==> src/rtl/mode_counter_pkg.sv <==
// Shared definitions for the multi-mode counter: mode encodings.
package mode_counter_pkg;

  localparam logic [1:0] MODE_UP   = 2'b00;
  localparam logic [1:0] MODE_DOWN = 2'b01;
  localparam logic [1:0] MODE_PING = 2'b10;
  localparam logic [1:0] MODE_HOLD = 2'b11;

endpackage

==> src/rtl/ctr_prescaler.sv <==
// Prescaler for mode_counter: emits a tick every (prescale+1) enabled cycles.
//  clk, rst_n  : clock, synchronous active-low reset
//  en          : advance the prescaler; 0 freezes it
//  clear       : restart the prescaler from 0 (used on load)
//  prescale    : divisor minus one
//  tick_c      : combinational tick, high in the cycle the counter should step
module ctr_prescaler #(
  parameter int unsigned PRESCALE_W = 4
) (
  input  logic                  clk,
  input  logic                  rst_n,
  input  logic                  en,
  input  logic                  clear,
  input  logic [PRESCALE_W-1:0] prescale,
  output logic                  tick_c
);

  logic [PRESCALE_W-1:0] pre_q, pre_d;

  assign tick_c = en && (pre_q == prescale);

  // Next prescaler value: clear wins, then wrap on terminal count, else advance.
  always_comb begin
    pre_d = pre_q;
    if (clear) begin
      pre_d = '0;
    end else if (en) begin
      if (pre_q == prescale) pre_d = '0;
      else                   pre_d = pre_q + PRESCALE_W'(1);
    end
  end

  always_ff @(posedge clk) begin
    if (!rst_n) pre_q <= '0;
    else        pre_q <= pre_d;
  end

endmodule

==> src/rtl/mode_counter.sv <==
// Multi-mode counter/timer with prescaler, modulo, up/down/ping-pong/hold modes,
// synchronous load and single-cycle step/wrap/match pulses.
//  clk, rst_n : clock, synchronous active-low reset
//  en         : run the prescaler (count frozen when 0)
//  mode       : 00 up, 01 down, 10 ping-pong, 11 hold
//  load       : load strobe, wins over a step; load_val clamped to modulo
//  modulo     : top of count range 0..modulo
//  prescale   : step every (prescale+1) enabled cycles
//  cmp_val    : compare value for match
//  count, dir : registered count and ping-pong direction (0 up, 1 down)
//  step, wrap, match : registered single-cycle event pulses
module mode_counter
  import mode_counter_pkg::*;
#(
  parameter int unsigned WIDTH      = 8,
  parameter int unsigned PRESCALE_W = 4
) (
  input  logic                  clk,
  input  logic                  rst_n,
  input  logic                  en,
  input  logic [1:0]            mode,
  input  logic                  load,
  input  logic [WIDTH-1:0]      load_val,
  input  logic [WIDTH-1:0]      modulo,
  input  logic [PRESCALE_W-1:0] prescale,
  input  logic [WIDTH-1:0]      cmp_val,
  output logic [WIDTH-1:0]      count,
  output logic                  dir,
  output logic                  step,
  output logic                  wrap,
  output logic                  match
);

  logic             tick_c;
  logic [WIDTH-1:0] count_q, count_d;
  logic             dir_q, dir_d;
  logic             step_q, step_d;
  logic             wrap_q, wrap_d;
  logic             match_q, match_d;
  logic [WIDTH-1:0] load_clamped_c;

  ctr_prescaler #(.PRESCALE_W(PRESCALE_W)) u_prescaler (
    .clk      (clk),
    .rst_n    (rst_n),
    .en       (en),
    .clear    (load),
    .prescale (prescale),
    .tick_c   (tick_c)
  );

  assign load_clamped_c = (load_val > modulo) ? modulo : load_val;

  // Next count, direction and event pulses; pulses default low.
  always_comb begin
    count_d = count_q;
    dir_d   = dir_q;
    step_d  = 1'b0;
    wrap_d  = 1'b0;
    match_d = 1'b0;
    if (load) begin
      count_d = load_clamped_c;
      dir_d   = 1'b0;
      match_d = (load_clamped_c == cmp_val);
    end else if (tick_c) begin
      step_d = 1'b1;
      unique case (mode)
        MODE_UP: begin
          // >= so that a count left above a shrunk modulo wraps immediately
          if (count_q >= modulo) begin
            count_d = '0;
            wrap_d  = 1'b1;
          end else begin
            count_d = count_q + WIDTH'(1);
          end
        end
        MODE_DOWN: begin
          if (count_q == '0) begin
            count_d = modulo;
            wrap_d  = 1'b1;
          end else begin
            count_d = count_q - WIDTH'(1);
          end
        end
        MODE_PING: begin
          if (modulo == '0) begin
            // degenerate range: every step is a turn
            count_d = '0;
            wrap_d  = 1'b1;
          end else if (!dir_q) begin
            if (count_q >= modulo) begin
              dir_d   = 1'b1;
              count_d = modulo - WIDTH'(1);
              wrap_d  = 1'b1;
            end else begin
              count_d = count_q + WIDTH'(1);
            end
          end else begin
            if (count_q == '0) begin
              dir_d   = 1'b0;
              count_d = WIDTH'(1);
              wrap_d  = 1'b1;
            end else begin
              count_d = count_q - WIDTH'(1);
            end
          end
        end
        MODE_HOLD: begin
          count_d = count_q;
        end
        default: begin
          count_d = count_q;
        end
      endcase
      // match only on a value that actually changed
      match_d = (count_d != count_q) && (count_d == cmp_val);
    end
  end

  always_ff @(posedge clk) begin
    if (!rst_n) begin
      count_q <= '0;
      dir_q   <= 1'b0;
      step_q  <= 1'b0;
      wrap_q  <= 1'b0;
      match_q <= 1'b0;
    end else begin
      count_q <= count_d;
      dir_q   <= dir_d;
      step_q  <= step_d;
      wrap_q  <= wrap_d;
      match_q <= match_d;
    end
  end

  assign count = count_q;
  assign dir   = dir_q;
  assign step  = step_q;
  assign wrap  = wrap_q;
  assign match = match_q;

endmodule

==> config.mk <==
export PLATFORM = ihp-sg13g2
export DESIGN_NAME = mode_counter
export DESIGN_NICKNAME = d
export VERILOG_FILES = /design/src/rtl/mode_counter_pkg.sv /design/src/rtl/ctr_prescaler.sv /design/src/rtl/mode_counter.sv
export SDC_FILE = /design/constraint.sdc
export NUM_CORES = 1
export LEC_CHECK = 0
export ABC_AREA = 0
export BUFFER_PORTS_ARGS = -buffer_cell sg13g2_buf_2
export CAP_MARGIN = 30
export CORE_MARGIN = 24
export CORE_UTILIZATION = 55
export CTS_BUF_LIST = sg13g2_buf_4 sg13g2_buf_8
export CTS_CLUSTER_DIAMETER = 80
export CTS_CLUSTER_SIZE = 6
export DETAILED_ROUTE_END_ITERATION = 7
export PLACE_DENSITY = 0.85
export SYNTH_ARGS = -nofsm -noshare
export SYNTH_HDL_FRONTEND = slang
export SYNTH_SLANG_ARGS = --single-unit
==> constraint.sdc <==
create_clock -name clk -period 2.5 [get_ports clk]
set_input_delay 0.25 -clock clk [delete_from_list [all_inputs] [get_ports clk]]
set_output_delay 0.25 -clock clk [all_outputs]
set_load 0.01 [all_outputs]
# Word-level counts from Yosys, hierarchy flattened
# Index checks and enable logic that the tools add are counted.
# word_totals
reg_bits,16
input_bits,34
out_inout_bits,12
word_cells,54
# classes
add_sub_neg,4
order_cmp,2
eq_ne,7
n_mux,23
bitwise,3
n_reduce_logical,9
# op_table
operator,n
$mux W8,11
$pmux W8 S4,1
$eq A8 B8 Y1,2
$logic_not A8 Y1,2
$sub A8 B1 Y8 const B,2
$mux W1,9
$add A8 B1 Y8 const B,1
$ge A8 B8 Y1,1
$gt A8 B8 Y1,1
$ne A8 B8 Y1,1
$add A4 B1 Y4 const B,1
$eq A2 B2 Y1 const B,2
$eq A4 B4 Y1,1
$mux W4,1
$not A1 Y1,3
$pmux W1 S3,1
$reduce_and A3 Y1,1
$reduce_or A3 Y1,1
$eq A2 B1 Y1 const B,1
$logic_and A1 B1 Y1,2
$logic_not A2 Y1,1
$reduce_bool A2 Y1,1
$reduce_or A2 Y1,1

# Longest topological paths before layout
# Gate-level depths: netlist of run 1.
# depth
ltp_word,11
depth_mapped,14
depth_no_buf,11

# Hierarchy
# Synthesis of run 1 repeated with hierarchy kept, for this count alone.
# unflattened
cells_unflattened,395
hier_area_um2,4793.3
# by_module_without_submodules
module,instances,cells_each,area_per_inst_um2,seq_area_each_um2
mode_counter,1,363,4294.4,587.9
ctr_prescaler,1,32,499.0,196.0

# Worst setup path after synthesis of run 1
# No wires, ideal clock.
# synth_path
path_kind,in2reg
from,input port modulo[2]
to,"register match_q, in the netlist match"
setup_time_ns,0.122
arrival_ns,1.801
required_ns,2.378
slack_ns,0.577
cell_stages,12
path_buffers,1
cell_sequence,buf_16 nand2b_2 a221oi_1 a221oi_1 a21oi_2 mux2_1 a221oi_1 xnor2_1 nor4_2 nand4_1 a22oi_1 o21ai_1
# synth_via
elab_chain_len,11
elab_cells_between_ends,19
classes_between,1 x add/sub; 2 x order compare; 3 x eq/ne; 11 x mux; 2 x reduce/logical
# synth_lines
element,line,source
from (decl),mode_counter.sv:24,"input logic [WIDTH-1:0] modulo,"
$sub A8 B1 Y8 or $ge A8 B8 Y1 (tied branches),"mode_counter.sv:92, mode_counter.sv:69, mode_counter.sv:90",
$mux W8,mode_counter.sv:90,if (count_q >= modulo) begin
$mux W8,mode_counter.sv:89,end else if (!dir_q) begin
$mux W8,mode_counter.sv:85,if (modulo == '0) begin
$pmux W8 S4,mode_counter.sv:66,unique case (mode)
$mux W8,mode_counter.sv:64,end else if (tick_c) begin
$mux W8,mode_counter.sv:60,if (load) begin
$ne A8 B8 Y1 or $eq A8 B8 Y1 (tied branches),mode_counter.sv:115,match_d = (count_d != count_q) && (count_d == cmp_val);
$logic_and A1 B1 Y1,mode_counter.sv:115,
$mux W1,mode_counter.sv:64,
$mux W1 (*),mode_counter.sv:60,
to (signal assigned),mode_counter.sv:131,match_q <= match_d;
to (decl),mode_counter.sv:39,"logic match_q, match_d;"
# Mark *: on every way between the ends. The rest lies on a longest branch, timed or not. The select of a mux whose other input is x is not followed.
# A chain may end at the register's enable or synchronous reset.

# Final worst setup path of run 1
# layout_path
from,"register count_q[7], in the netlist count[7]"
to,"register match_q, in the netlist match"
# layout_via
elab_chain_len,11
elab_cells_between_ends,18
classes_between,2 x add/sub; 1 x order compare; 2 x eq/ne; 11 x mux; 2 x reduce/logical
# layout_lines
element,line,source
from (decl),mode_counter.sv:35,"logic [WIDTH-1:0] count_q, count_d;"
from (signal assigned),mode_counter.sv:127,count_q <= count_d;
$add A8 B1 Y8 (tied with other cells),"mode_counter.sv:73, mode_counter.sv:95",
$mux W8 (on tied branches),"mode_counter.sv:90, mode_counter.sv:98",
$mux W8,mode_counter.sv:89,
$mux W8,mode_counter.sv:85,
$pmux W8 S4,mode_counter.sv:66,
$mux W8,mode_counter.sv:64,
$mux W8,mode_counter.sv:60,
$ne A8 B8 Y1 or $eq A8 B8 Y1 (tied branches),mode_counter.sv:115,
$logic_and A1 B1 Y1 (*),mode_counter.sv:115,
$mux W1 (*),mode_counter.sv:64,
$mux W1 (*),mode_counter.sv:60,
# Marks and branches as above.

==> qor.csv, run 1 <==
stage,metric,value,unit
run_status,outcome,completed,
place,pre-CTS setup slack,0.2172,ns
setup_path,R2R cell count,12,
logic_synthesis,register area share after synthesis,16.50,%
setup_path,FF-to-FF Start,count[7]$_SDFFE_PN0P_,
logic_synthesis,Synth Register Bits,16,
clock_tree,Max Root-Sink Buffers,2,
clock_tree,Post-CTS Setup Bufs,0,
place,input/output buffers,45,
floorplanning,die width,141.0,um
place,cell count after placement,450,
setup_path,"setup slack, reg-to-reg",0.22,ns
min_path,worst hold path endpoint,count[0]$_SDFFE_PN0P_,
power_and_ir_drop,pwr/cell area,164.4,mW/mm2
logic_synthesis,post-synthesis cell count,398,
global_routing,first-pass GRT wire length,18630,um
global_routing,number of global-route vias before repair,2986,
power_and_ir_drop,Pwr Total,0.8488,mW
power_and_ir_drop,static leakage,204.5,nW
clock_tree,worst skew pair latency,0.19,ns
global_routing,Congestion Overflow GR,0,
floorplanning,I/O pin total,46,
setup_path,maximum fanout along the worst path,8,
clock_tree,H-tree depth,2,
final_layout,Multi-input gate area,0.003444,mm2
final_layout,storage element area,783.8,um2
setup_path,crit path DAT,2.35,ns
place,DP Area,0.005091,mm2
route,number of vias in the routed layout,3116,
floorplanning,Initial Util,59.00,%
logic_synthesis,largest cells by area after synthesis,"dfrbpq_1, xnor2_1, o21ai_1",
floorplanning,num rows,23,
sta,final worst path period share,91.09,%
logic_synthesis,Mapped Area,0.004752,mm2
clock_tree,CTS Sinks,16,
clock_tree,CTS Hold Bufs,0,
route,Pre-antenna DRT Iters,5,
setup_path,WS Path Type,reg -> reg,
sta,Setup TNS,0,ns
final_layout,final core occ,64.11,%
route,DRC viols,0,
route,Routed WL,11860,um
clock_tree,root buffer cell,buf_4,
setup_path,crit start category,register,
final_layout,"non-filler cells, final",455,
power_and_ir_drop,Worst IR Drop VDD,2127,uV
min_path,Hold Crit Depth,2,
logic_synthesis,Yosys top cell area share,16.50,%
logic_synthesis,Mapped Avg Cell Area,11.94,um2
sta,RSZ-0062 raised after global routing,no,
clock_tree,CTS Buf Count,5,
sta,FMAX,0.4391,GHz
sta,"Worst Setup Slack, final",0.2228,ns
min_path,Worst Hold Class,in -> reg,
final_layout,Layout Nets,491,
sta,Tightest Pin Transition,0.4281,ns
setup_path,"Req. time, crit path",2.57,ns
final_layout,antenna cells,0,
sta,Clock Skew,0.006936,ns
place,dpl hpwl,9811,um
global_routing,antenna violations before repair,0,
clock_tree,CTS tree,done,
clock_tree,"Reg clk slew, reported paths",0.04,ns
route,first-iteration detailed-routing DRC count,358,
route,Final ANT Viol Nets,0,
min_path,Hold Path Origin,rst_n,
logic_synthesis,"Warnings, synthesis",1,
setup_path,Critical R2R Capture,match$_SDFF_PN0_,
sta,worst hold margin,0.2688,ns
sta,Fin. Hold Viols,0,
global_routing,Global Route Usage Sum,8.136,%
final_layout,Fillers,446,
logic_synthesis,Synth area leader,dfrbpq_1,
logic_synthesis,Unique masters post-synth,39,
final_layout,Area Growth Syn to Fin,8.667,%
floorplanning,Die H,141.0,um
global_routing,largest net degree at the start of global routing,9,
setup_path,Critical Path End Type,register,
sta,count of pins over their slew limit,0,
floorplanning,core area,0.008054,mm2
route,average vias per placed instance,6.848,
floorplanning,die area,0.01987,mm2
floorplanning,Tap Cells,0,
final_layout,share of cells above drive strength 1,14.07,%
job,max cap viols,0,
sta,max-fanout violation count,0,
clock_tree,Resized cells post-CTS,0,
sta,Rel. slew slack,82.93,%
final_layout,post-route cell area,0.005164,mm2
place,RD Place Congestion,0.5499,
sta,Final min period,2.277,ns
sta,final setup fails,0,
route,routed length per instance,26.06,um
[final cells by class]
type	instances	area share, %
clock buffer	5	1.405
inverter	19	2.284
multi-input combinational	324	66.69
sequential	16	15.18
tie	16	2.249
timing repair buffer	75	12.19
[sequential cells by signal (all words and copies together) (netlist names)]
name and flops:
step 1, match 1, u_prescaler.pre_q 4, dir 1, wrap 1, count 8
[worst max path at each step]
stage | startpoint | end | slack [ns]
after floorplan | modulo[2] | match$_SDFF_PN0_ | 0.58
after global placement | modulo[6] | match$_SDFF_PN0_ | 0.19
after detailed placement | modulo[6] | match$_SDFF_PN0_ | 0.22
after CTS | count[7]$_SDFFE_PN0P_ | match$_SDFF_PN0_ | 0.28
after global routing | count[7]$_SDFFE_PN0P_ | match$_SDFF_PN0_ | 0.04
final | count[7]$_SDFFE_PN0P_ | match$_SDFF_PN0_ | 0.22
[worst max-delay path, stage by stage (launching register included)]
cell,delay (ns)
dfrbpq_1,0.21
buf_1,0.17
nor2b_1,0.17
o21ai_1,0.18
a21o_1,0.17
a21oi_2,0.15
mux2_1,0.20
a221oi_1,0.27
xnor2_1,0.13
nor4_2,0.18
nand4_1,0.15
a22oi_1,0.12
o21ai_1,0.07
[routing by layer]
layer   part of all wire (%)  wire length, um  GRT usage (%)
Metal2                    45             5389          20.27
Metal3                    43             5080          12.44
Metal4                    12             1372         0.8415
Metal5                  0.14               17              0
[cells in the mapped netlist, drive strengths merged]
library cell	n
nand3b	3
a221oi	10
and4	2
nor2	30
nand2b	18
buf	38
a21oi	28
mux2	14
nand4	12
o21ai	38
nand2	29
nor3	16
or2	4
or3	5
nor4	13
or4	2
xor2	16
a21o	7
dfrbpq	16
inv	19
a22oi	7
and2	10
xnor2	27
tiehi	1
nand3	15
nor2b	18
[logic make-up after synthesis]
logic type / share of synthesized area, %
simple gates: 34.71
compound gates: 19.24
buf+inv: 10.88
xor+xnor: 13.14
flops: 16.50
mux: 5.384
other cells: 0.1527
[where the power goes]
part	switching, mW	internal, mW	total [mW]
clock	0.0653	0.0734	0.139
combinational	0.197	0.142	0.339
sequential	0.0123	0.359	0.371
total	0.275	0.574	0.849
[placed cells by master (no fill, tap or decap), types with 2 or more instances in the layout]
| cell | netlist | routed |
|---|---|---|
| or4_1 | 2 | 2 |
| nand3_1 | 15 | 15 |
| or3_1 | 5 | 5 |
| buf_1 | 21 | 28 |
| nor4_1 | 11 | 11 |
| mux2_1 | 13 | 13 |
| or2_1 | 4 | 4 |
| a22oi_1 | 7 | 7 |
| nor3_2 | 3 | 3 |
| o21ai_1 | 38 | 38 |
| inv_1 | 17 | 17 |
| nor2_1 | 29 | 29 |
| nand4_1 | 12 | 12 |
| xnor2_1 | 27 | 27 |
| nand2_1 | 29 | 29 |
| and2_1 | 10 | 10 |
| buf_4 | 5 | 5 |
| dfrbpq_1 | 16 | 16 |
| a221oi_1 | 10 | 10 |
| xor2_1 | 16 | 16 |
| a21o_1 | 7 | 7 |
| tiehi | 1 | 16 |
| nor2b_1 | 18 | 18 |
| nor3_1 | 13 | 13 |
| a21oi_1 | 27 | 27 |
| nand2b_1 | 17 | 17 |
| buf_2 | 9 | 47 |
| nor4_2 | 2 | 2 |
| nand3b_1 | 3 | 3 |
No activity file was read; power rests on OpenSTA's default activity.
==> inputs of run 2 (changes only) <==
--- a/config.mk
+++ b/config.mk
@@ -5,13 +5,11 @@
 export SDC_FILE = /design/constraint.sdc
 export NUM_CORES = 1
 export LEC_CHECK = 0
-export ABC_AREA = 0
+export ABC_AREA = 1
 export BUFFER_PORTS_ARGS = -buffer_cell sg13g2_buf_2
 export CAP_MARGIN = 30
-export CORE_MARGIN = 24
 export CORE_UTILIZATION = 55
 export CTS_BUF_LIST = sg13g2_buf_4 sg13g2_buf_8
-export CTS_CLUSTER_DIAMETER = 80
 export CTS_CLUSTER_SIZE = 6
 export DETAILED_ROUTE_END_ITERATION = 7
 export PLACE_DENSITY = 0.85
==> run 2 against run 1 <==
Setup slack better by 0.098 ns. Hold slack worse by 0.015 ns. Sequential power about the same. Routed wire length down 6.0%. First-iteration DRC count down 27%. Combinational power down 11%. Count of clock-buffer cells in the layout unchanged. Fmax up 4.5%. Critical endpoint unchanged. Highest routed layer is now Metal4.
==> qor.csv, run 2 <==
stage,metric,value,unit,change
clock_tree,Max Root-Sink Buffers,2,,unchanged
final_layout,most frequent cells in the layout,"nand2_1, nor2_1, buf_2",,
logic_synthesis,Main synth FF type,dfrbpq_1,,
route,DRC viols,0,,unchanged
final_layout,storage element area,783.8,um2,unchanged
floorplanning,Die H,123.6,um,-12%
logic_synthesis,largest family of logic cells by synthesized area,simple AND/OR/NAND/NOR gates,,
power_and_ir_drop,Worst IR Drop VDD,2784,uV,+31%
logic_synthesis,Yosys top cell area share,18.15,%,+1.7 points
setup_path,"Req. time, crit path",2.57,ns,about the same
clock_tree,CTS Buf Count,5,,unchanged
setup_path,crit path DAT,2.25,ns,-0.10 ns
sta,count of pins over their slew limit,0,,unchanged
final_layout,max FFs per register,8,,unchanged
sta,Final min period,2.179,ns,-0.09801 ns
sta,final worst path period share,87.17,%,-3.9 points
floorplanning,num rows,23,,unchanged
power_and_ir_drop,pwr/cell area,170.6,mW/mm2,+3.8%
logic_synthesis,mux share of post-synthesis cell area,0,%,-5.4 points
power_and_ir_drop,sequential share of power,45.5,%,+1.8 points
global_routing,antenna violations before repair,0,,unchanged
route,Routed WL,11150,um,-6.0%
setup_path,crit start category,register,,
clock_tree,CTS tree,done,,
power_and_ir_drop,sw power,0.2751,mW,+0.12%
sta,Fin. Hold Viols,0,,unchanged
global_routing,first-pass GRT wire length,17630,um,-5.4%
route,Final ANT Viol Nets,0,,unchanged
place,RD Place Congestion,0.5837,,+6.1%
sta,final setup fails,0,,unchanged
sta,Rel. slew slack,85.16,%,+2.2 points
setup_path,"setup slack, reg-to-reg",0.32,ns,+0.10 ns
logic_synthesis,post-synthesis cell count,418,,+5.0%
global_routing,Global Route Usage Sum,9.977,%,+1.8 points
clock_tree,Post-CTS Setup Bufs,0,,unchanged
power_and_ir_drop,Int Pwr,0.5396,mW,-6.0%
route,Metal3 WL,4813,um,-5.3%
logic_synthesis,Mapped Area,0.004320,mm2,-9.1%
power_and_ir_drop,Pwr Total,0.8148,mW,-4.0%
setup_path,maximum fanout along the worst path,8,,unchanged
final_layout,Layout Nets,514,,+4.7%
power_and_ir_drop,static leakage,196.3,nW,-4.0%
place,dpl hpwl,9393,um,-4.3%
clock_tree,"Reg clk slew, reported paths",0.04,ns,about the same
final_layout,Area Growth Syn to Fin,10.54,%,
final_layout,Fillers,462,,+3.6%
clock_tree,CTS Hold Bufs,0,,unchanged
logic_synthesis,post-synthesis xor/xnor area fraction,7.057,%,-6.1 points
job,max cap viols,0,,unchanged
setup_path,WS Path Type,reg -> reg,,
route,routed length per instance,23.33,um,-10%
logic_synthesis,Mapped Avg Cell Area,10.34,um2,-13%
sta,Clock Skew,0.008277,ns,+0.001341 ns
min_path,Hold Crit Depth,3,,+1
logic_synthesis,"Warnings, synthesis",1,,unchanged
power_and_ir_drop,Comb pwr share,37.0,%,-2.9 points
power_and_ir_drop,Clk pwr share,17.5,%,+1.1 points
route,number of vias in the routed layout,2999,,-3.8%
logic_synthesis,Unique masters post-synth,32,,-18%
logic_synthesis,register area share after synthesis,18.15,%,+1.7 points
setup_path,CP max stage cell,dfrbpq_1,,
sta,RSZ-0062 raised after global routing,no,,
logic_synthesis,ranking of synthesized cells by instance count,"nand2_1, nor2_1, inv_1",,
logic_synthesis,Simple-Gate Fraction of Synth Area,47.42,%,+13 points
route,average vias per placed instance,6.274,,-8.4%
floorplanning,Initial Util,56.26,%,-2.7 points
route,first-iteration detailed-routing DRC count,261,,-27%
setup_path,FF-to-FF Start,count[4]$_SDFFE_PN0P_,,
logic_synthesis,Synth Register Bits,16,,unchanged
clock_tree,Resized cells post-CTS,0,,unchanged
floorplanning,die area,0.01528,mm2,-23%
min_path,Worst Hold Class,in -> reg,,
place,input/output buffers,45,,unchanged
sta,Setup TNS,0,ns,unchanged
setup_path,Critical Path End Type,register,,
min_path,worst hold path endpoint,count[1]$_SDFFE_PN0P_,,
clock_tree,H-tree depth,2,,unchanged
route,Metal4 WL,1196,um,-13%
final_layout,antenna cells,0,,unchanged
logic_synthesis,largest cells by area after synthesis,"dfrbpq_1, nand2_1, nor2_1",,
floorplanning,core area,0.007679,mm2,-4.7%
setup_path,cell mode on critical path,nand2_2,,
floorplanning,Tap Cells,0,,unchanged
floorplanning,I/O pin total,46,,unchanged
setup_path,Critical Path Max Stage Delay,0.27,ns,about the same
clock_tree,CTS Sinks,16,,unchanged
route,Pre-antenna DRT Iters,5,,unchanged
clock_tree,root buffer cell,buf_4,,
final_layout,share of cells above drive strength 1,16.74,%,+2.7 points
logic_synthesis,Synth area leader,dfrbpq_1,,
setup_path,CP Cell Sequence,inv_1 > nand4_1 > nor3_2 > nand2_2 > buf_1 > o21ai_1 > o21ai_1 > a21oi_1 > nor2b_2 > nand2_2 > nand2_2 > nand2_2 > nor2_2 > nand2_2 > nor3_2 > nand2_2 > a21oi_2,,
clock_tree,worst skew pair latency,0.19,ns,about the same
global_routing,number of global-route vias before repair,2946,,-1.3%
min_path,Hold Path Origin,load,,
floorplanning,die width,123.6,um,-12%
global_routing,Congestion Overflow GR,0,,unchanged
run_status,outcome,completed,,
power_and_ir_drop,switching portion of total power,33.76,%,+1.4 points
final_layout,Multi-input gate area,0.003046,mm2,-12%
sta,Tightest Pin Transition,0.3720,ns,-0.05610 ns
setup_path,R2R cell count,17,,+5
final_layout,"commonest non-fill, non-tap cell in the layout",nand2_1,,
sta,worst hold margin,0.2536,ns,-0.01520 ns
sta,max-fanout violation count,0,,unchanged
route,WL Metal2,5142,um,-4.6%
logic_synthesis,top-count cell post-synth,nand2_1,,
sta,FMAX,0.4589,GHz,+4.5%
setup_path,Critical R2R Capture,match$_SDFF_PN0_,,
logic_synthesis,post-synthesis compound-gate area fraction,16.03,%,-3.2 points
global_routing,largest net degree at the start of global routing,9,,unchanged
==> run 2: changes by cell type after synthesis, sizes merged, moves of 19 or more <==
cell   delta
o21ai    -19
buf      -23
nor2     +34
nand3    +21
inv      +29
nand2    +85
==> run 2: area by class of cell <==
cell class	count	area share, %
sequential	16	16.41
multi-input combinational	338	63.79
timing repair buffer	55	10.07
inverter	48	5.775
tie	16	2.432
clock buffer	5	1.520
==> run 2: layer usage <==
metal / track usage (%) / part of all wire, %
Metal5: 0 / 0
Metal4: 1.292 / 11
Metal3: 15.19 / 43
Metal2: 24.88 / 46
==> run 2: how the worst max path moves through the flow <==
stage | startpoint | slack, ns | cells past startpoint | to
final | count[4]$_SDFFE_PN0P_ | 0.32 | 17 | match$_SDFF_PN0_
after global routing | count[4]$_SDFFE_PN0P_ | 0.18 | 17 | match$_SDFF_PN0_
after CTS | count[4]$_SDFFE_PN0P_ | 0.38 | 17 | match$_SDFF_PN0_
after detailed placement | modulo[1] | 0.34 | 17 | match$_SDFF_PN0_
after global placement | modulo[1] | 0.38 | 17 | match$_SDFF_PN0_
after floorplan | count[0]$_SDFFE_PN0P_ | 0.76 | 18 | match$_SDFF_PN0_
==> run 2: per-stage QoR <==
stage / instance area [um2] / setup WS (ns) / util, % / instances
after detailed placement: 4703 / 0.3390 / 61.25 / 473
after global routing: 4776 / 0.1752 / 62.19 / 478
after floorplan: 4429 / 0.7598 / - / 433
final: 4776 / 0.3208 / 62.19 / 478
after global placement: 4703 / 0.3752 / 61.25 / 473
after CTS: 4776 / 0.3787 / 62.19 / 478
==> run 2: power by group through the flow <==
stage | clock network, mW | registers (mW) | logic [mW]
finish | 0.142 | 0.371 | 0.302
global route | 0.155 | 0.371 | 0.335
CTS | 0.145 | 0.370 | 0.294
detailed placement | 0 | 0.374 | 0.293
global placement | 0 | 0.374 | 0.286
floorplan | 0 | 0.369 | 0.225
==> run 2: critical path: cells and delay by family (launching register included) <==
kind                   cells  cell delay [ns]
AND/OR/NAND/NOR           11             1.20
buffers and inverters      2             0.30
flip-flops                 1             0.27
AO/OA/AOI/OAI              4             0.30
==> run 2: cell families (layout without fill, tap and decap cells) <==
logic type | Yosys count | in the layout
DFF | 16 | 16
xor gates and xnor gates | 21 | 21
and+or+nand+nor | 248 | 248
AOI/OAI and AO/OA | 69 | 69
buffers and inverters | 63 | 108
other | 1 | 16
==> inputs of run 3 (changes only) <==
--- a/config.mk
+++ b/config.mk
@@ -8,6 +8,7 @@
 export ABC_AREA = 1
 export BUFFER_PORTS_ARGS = -buffer_cell sg13g2_buf_2
 export CAP_MARGIN = 30
+export CORE_ASPECT_RATIO = 0.6
 export CORE_UTILIZATION = 55
 export CTS_BUF_LIST = sg13g2_buf_4 sg13g2_buf_8
 export CTS_CLUSTER_SIZE = 6
==> run 3 against run 2 <==
Sequential cell count is the same. Clock power fell by 7%. Fmax shrank 2.6%. Power shrank 0.39%. Register-to-register slack better by 0.03 ns. Cell count increased by 0.42%. Sequential share of layout area hardly changed. Critical path depth unchanged. Critical endpoint unchanged. Largest cell class unchanged. Largest power group unchanged.
==> qor.csv, run 3 (synthesized netlist as in run 2, its figures left out) <==
stage,metric,value,unit,change
clock_tree,CTS Sinks,16,,unchanged
final_layout,share of cells above drive strength 1,16.67,%,-0.070 points
clock_tree,Resized cells post-CTS,0,,unchanged
sta,final setup fails,0,,unchanged
sta,Fin. Hold Viols,0,,unchanged
power_and_ir_drop,Worst IR Drop VDD,4390,uV,+58%
power_and_ir_drop,switching portion of total power,33.43,%,-0.32 points
global_routing,antenna violations before repair,0,,unchanged
power_and_ir_drop,Clk pwr share,16.3,%,-1.2 points
power_and_ir_drop,static leakage,175.1,nW,-11%
setup_path,cell family with most CP delay,simple AND/OR/NAND/NOR gates,,
final_layout,max FFs per register,8,,unchanged
route,routed length per instance,24.38,um,+4.5%
power_and_ir_drop,sequential share of power,45.5,%,about the same
sta,FMAX,0.4468,GHz,-2.6%
floorplanning,I/O pin total,46,,unchanged
setup_path,cell mode on critical path,nor2_2,,
setup_path,"Req. time, crit path",2.56,ns,about the same
sta,RSZ-0062 raised after global routing,no,,
global_routing,number of global-route vias before repair,2876,,-2.4%
clock_tree,"Reg clk slew, reported paths",0.04,ns,about the same
route,number of vias in the routed layout,2997,,-0.067%
run_status,outcome,completed,,
sta,worst hold margin,0.2826,ns,+0.02897 ns
clock_tree,worst skew pair latency,0.18,ns,about the same
route,DRC viols,0,,unchanged
final_layout,antenna cells,0,,unchanged
power_and_ir_drop,Comb pwr share,38.2,%,+1.2 points
place,RD Place Congestion,0.6138,,+5.2%
power_and_ir_drop,pwr/cell area,169.4,mW/mm2,-0.70%
sta,Final min period,2.238,ns,+0.05907 ns
clock_tree,Post-CTS Setup Bufs,0,,unchanged
sta,final worst path period share,89.53,%,+2.4 points
clock_tree,root buffer cell,buf_4,,
setup_path,crit start category,input port,,
floorplanning,core area,0.007310,mm2,-4.8%
min_path,Worst Hold Class,in -> reg,,
route,average vias per placed instance,6.244,,-0.48%
floorplanning,num rows,17,,-26%
setup_path,Critical Path End Type,register,,
job,max cap viols,0,,unchanged
final_layout,most frequent cells in the layout,"nand2_1, nor2_1, buf_2",,
sta,Clock Skew,0.004487,ns,-0.003790 ns
setup_path,WS Path Type,in -> reg,,
clock_tree,H-tree depth,2,,unchanged
global_routing,Congestion Overflow GR,0,,unchanged
setup_path,maximum fanout along the worst path,6,,-2
power_and_ir_drop,sw power,0.2714,mW,-1.3%
final_layout,Area Growth Syn to Fin,10.88,%,
clock_tree,Max Root-Sink Buffers,2,,unchanged
clock_tree,CTS tree,done,,
route,first-iteration detailed-routing DRC count,216,,-17%
power_and_ir_drop,Pwr Total,0.8116,mW,-0.39%
route,Routed WL,11700,um,+4.9%
clock_tree,CTS Hold Bufs,0,,unchanged
sta,Setup TNS,0,ns,unchanged
sta,max-fanout violation count,0,,unchanged
floorplanning,die width,149.4,um,+21%
power_and_ir_drop,Int Pwr,0.5401,mW,about the same
setup_path,Buf/Inv on CP,2,,unchanged
setup_path,crit path DAT,2.30,ns,+0.05 ns
global_routing,Global Route Usage Sum,10.32,%,+0.34 points
sta,Rel. slew slack,84.89,%,-0.27 points
floorplanning,Die H,103.7,um,-16%
floorplanning,die area,0.01549,mm2,+1.3%
final_layout,"commonest non-fill, non-tap cell in the layout",nand2_1,,
final_layout,Layout Nets,516,,+0.39%
global_routing,largest net degree at the start of global routing,9,,unchanged
sta,Tightest Pin Transition,0.3788,ns,+0.006737 ns
setup_path,CP Cell Sequence,buf_2 > buf_1 > nor2_2 > nand4_1 > nor4_2 > nor2_2 > o21ai_1 > nand2_1 > nand3_1 > nand3_1 > nor2_2 > nor2_1 > a21oi_2 > nand2_1 > nor3_2 > nand2_2 > a21oi_2,,
setup_path,CP max stage cell,nor4_2,,
floorplanning,Initial Util,59.10,%,+2.8 points
final_layout,Fillers,421,,-8.9%
route,Pre-antenna DRT Iters,5,,unchanged
floorplanning,Tap Cells,0,,unchanged
place,input/output buffers,45,,unchanged
place,dpl hpwl,9847,um,+4.8%
global_routing,first-pass GRT wire length,18150,um,+3.0%
route,Final ANT Viol Nets,0,,unchanged
sta,count of pins over their slew limit,0,,unchanged
setup_path,Critical Path Max Stage Delay,0.33,ns,+0.06 ns
clock_tree,CTS Buf Count,5,,unchanged
## run 3: area by class of cell
type	count	area, um2	share of cell area (%)
Multi-Input combinational cell	338	3046	63.60
Clock buffer	5	72.58	1.515
Timing Repair Buffer	57	495.3	10.34
Inverter	48	275.8	5.758
Sequential cell	16	783.8	16.36
Tie cell	16	116.1	2.424
## run 3: stage by stage
step / worst slack [ns] / cell area [um2] / utilization, % / instances
3_5_place_dp: 0.2339 / 4717 / 64.53 / 475
5_1_grt: 0.1208 / 4790 / 65.52 / 480
3_3_place_gp: 0.2688 / 4717 / 64.53 / 475
2_1_floorplan: 0.7598 / 4429 / - / 433
4_1_cts: 0.4107 / 4790 / 65.52 / 480
6_report: 0.2618 / 4790 / 65.52 / 480
## run 3: layer usage
layer / GRT usage, % / vias up / wire (um)
Metal1: - / 1477 / -
Metal3: 20.16 / 158 / 6288
Metal4: 0.02964 / 12 / 659
Metal5: 0 / - / 78
Metal2: 21.04 / 1350 / 4673
## run 3: power groups by stage
stage,clock network (mW),registers (mW),logic (mW)
final,0.132,0.369,0.310
after global routing,0.143,0.370,0.343
after CTS,0.134,0.369,0.299
after detailed placement,0,0.372,0.298
after global placement,0,0.372,0.292
after floorplan,0,0.369,0.225
## run 3: final timing paths
kind | from | to | slack (ns) | cells past startpoint
hold / removal | en | u_prescaler.pre_q[0]$_SDFFE_PP0P_ | 0.28 | 3
hold reg to reg | dir$_SDFFE_PP0P_ | dir$_SDFFE_PP0P_ | 0.35 | 2
setup reg to reg | count[0]$_SDFFE_PN0P_ | match$_SDFF_PN0_ | 0.35 | 17
setup / recovery | modulo[1] | match$_SDFF_PN0_ | 0.26 | 17
## run 3: tightest hold or removal path, delay by kind of cell
family | cells | cell delay (ns)
buffers and inverters | 1 | 0.07
AND/OR/NAND/NOR | 2 | 0.11
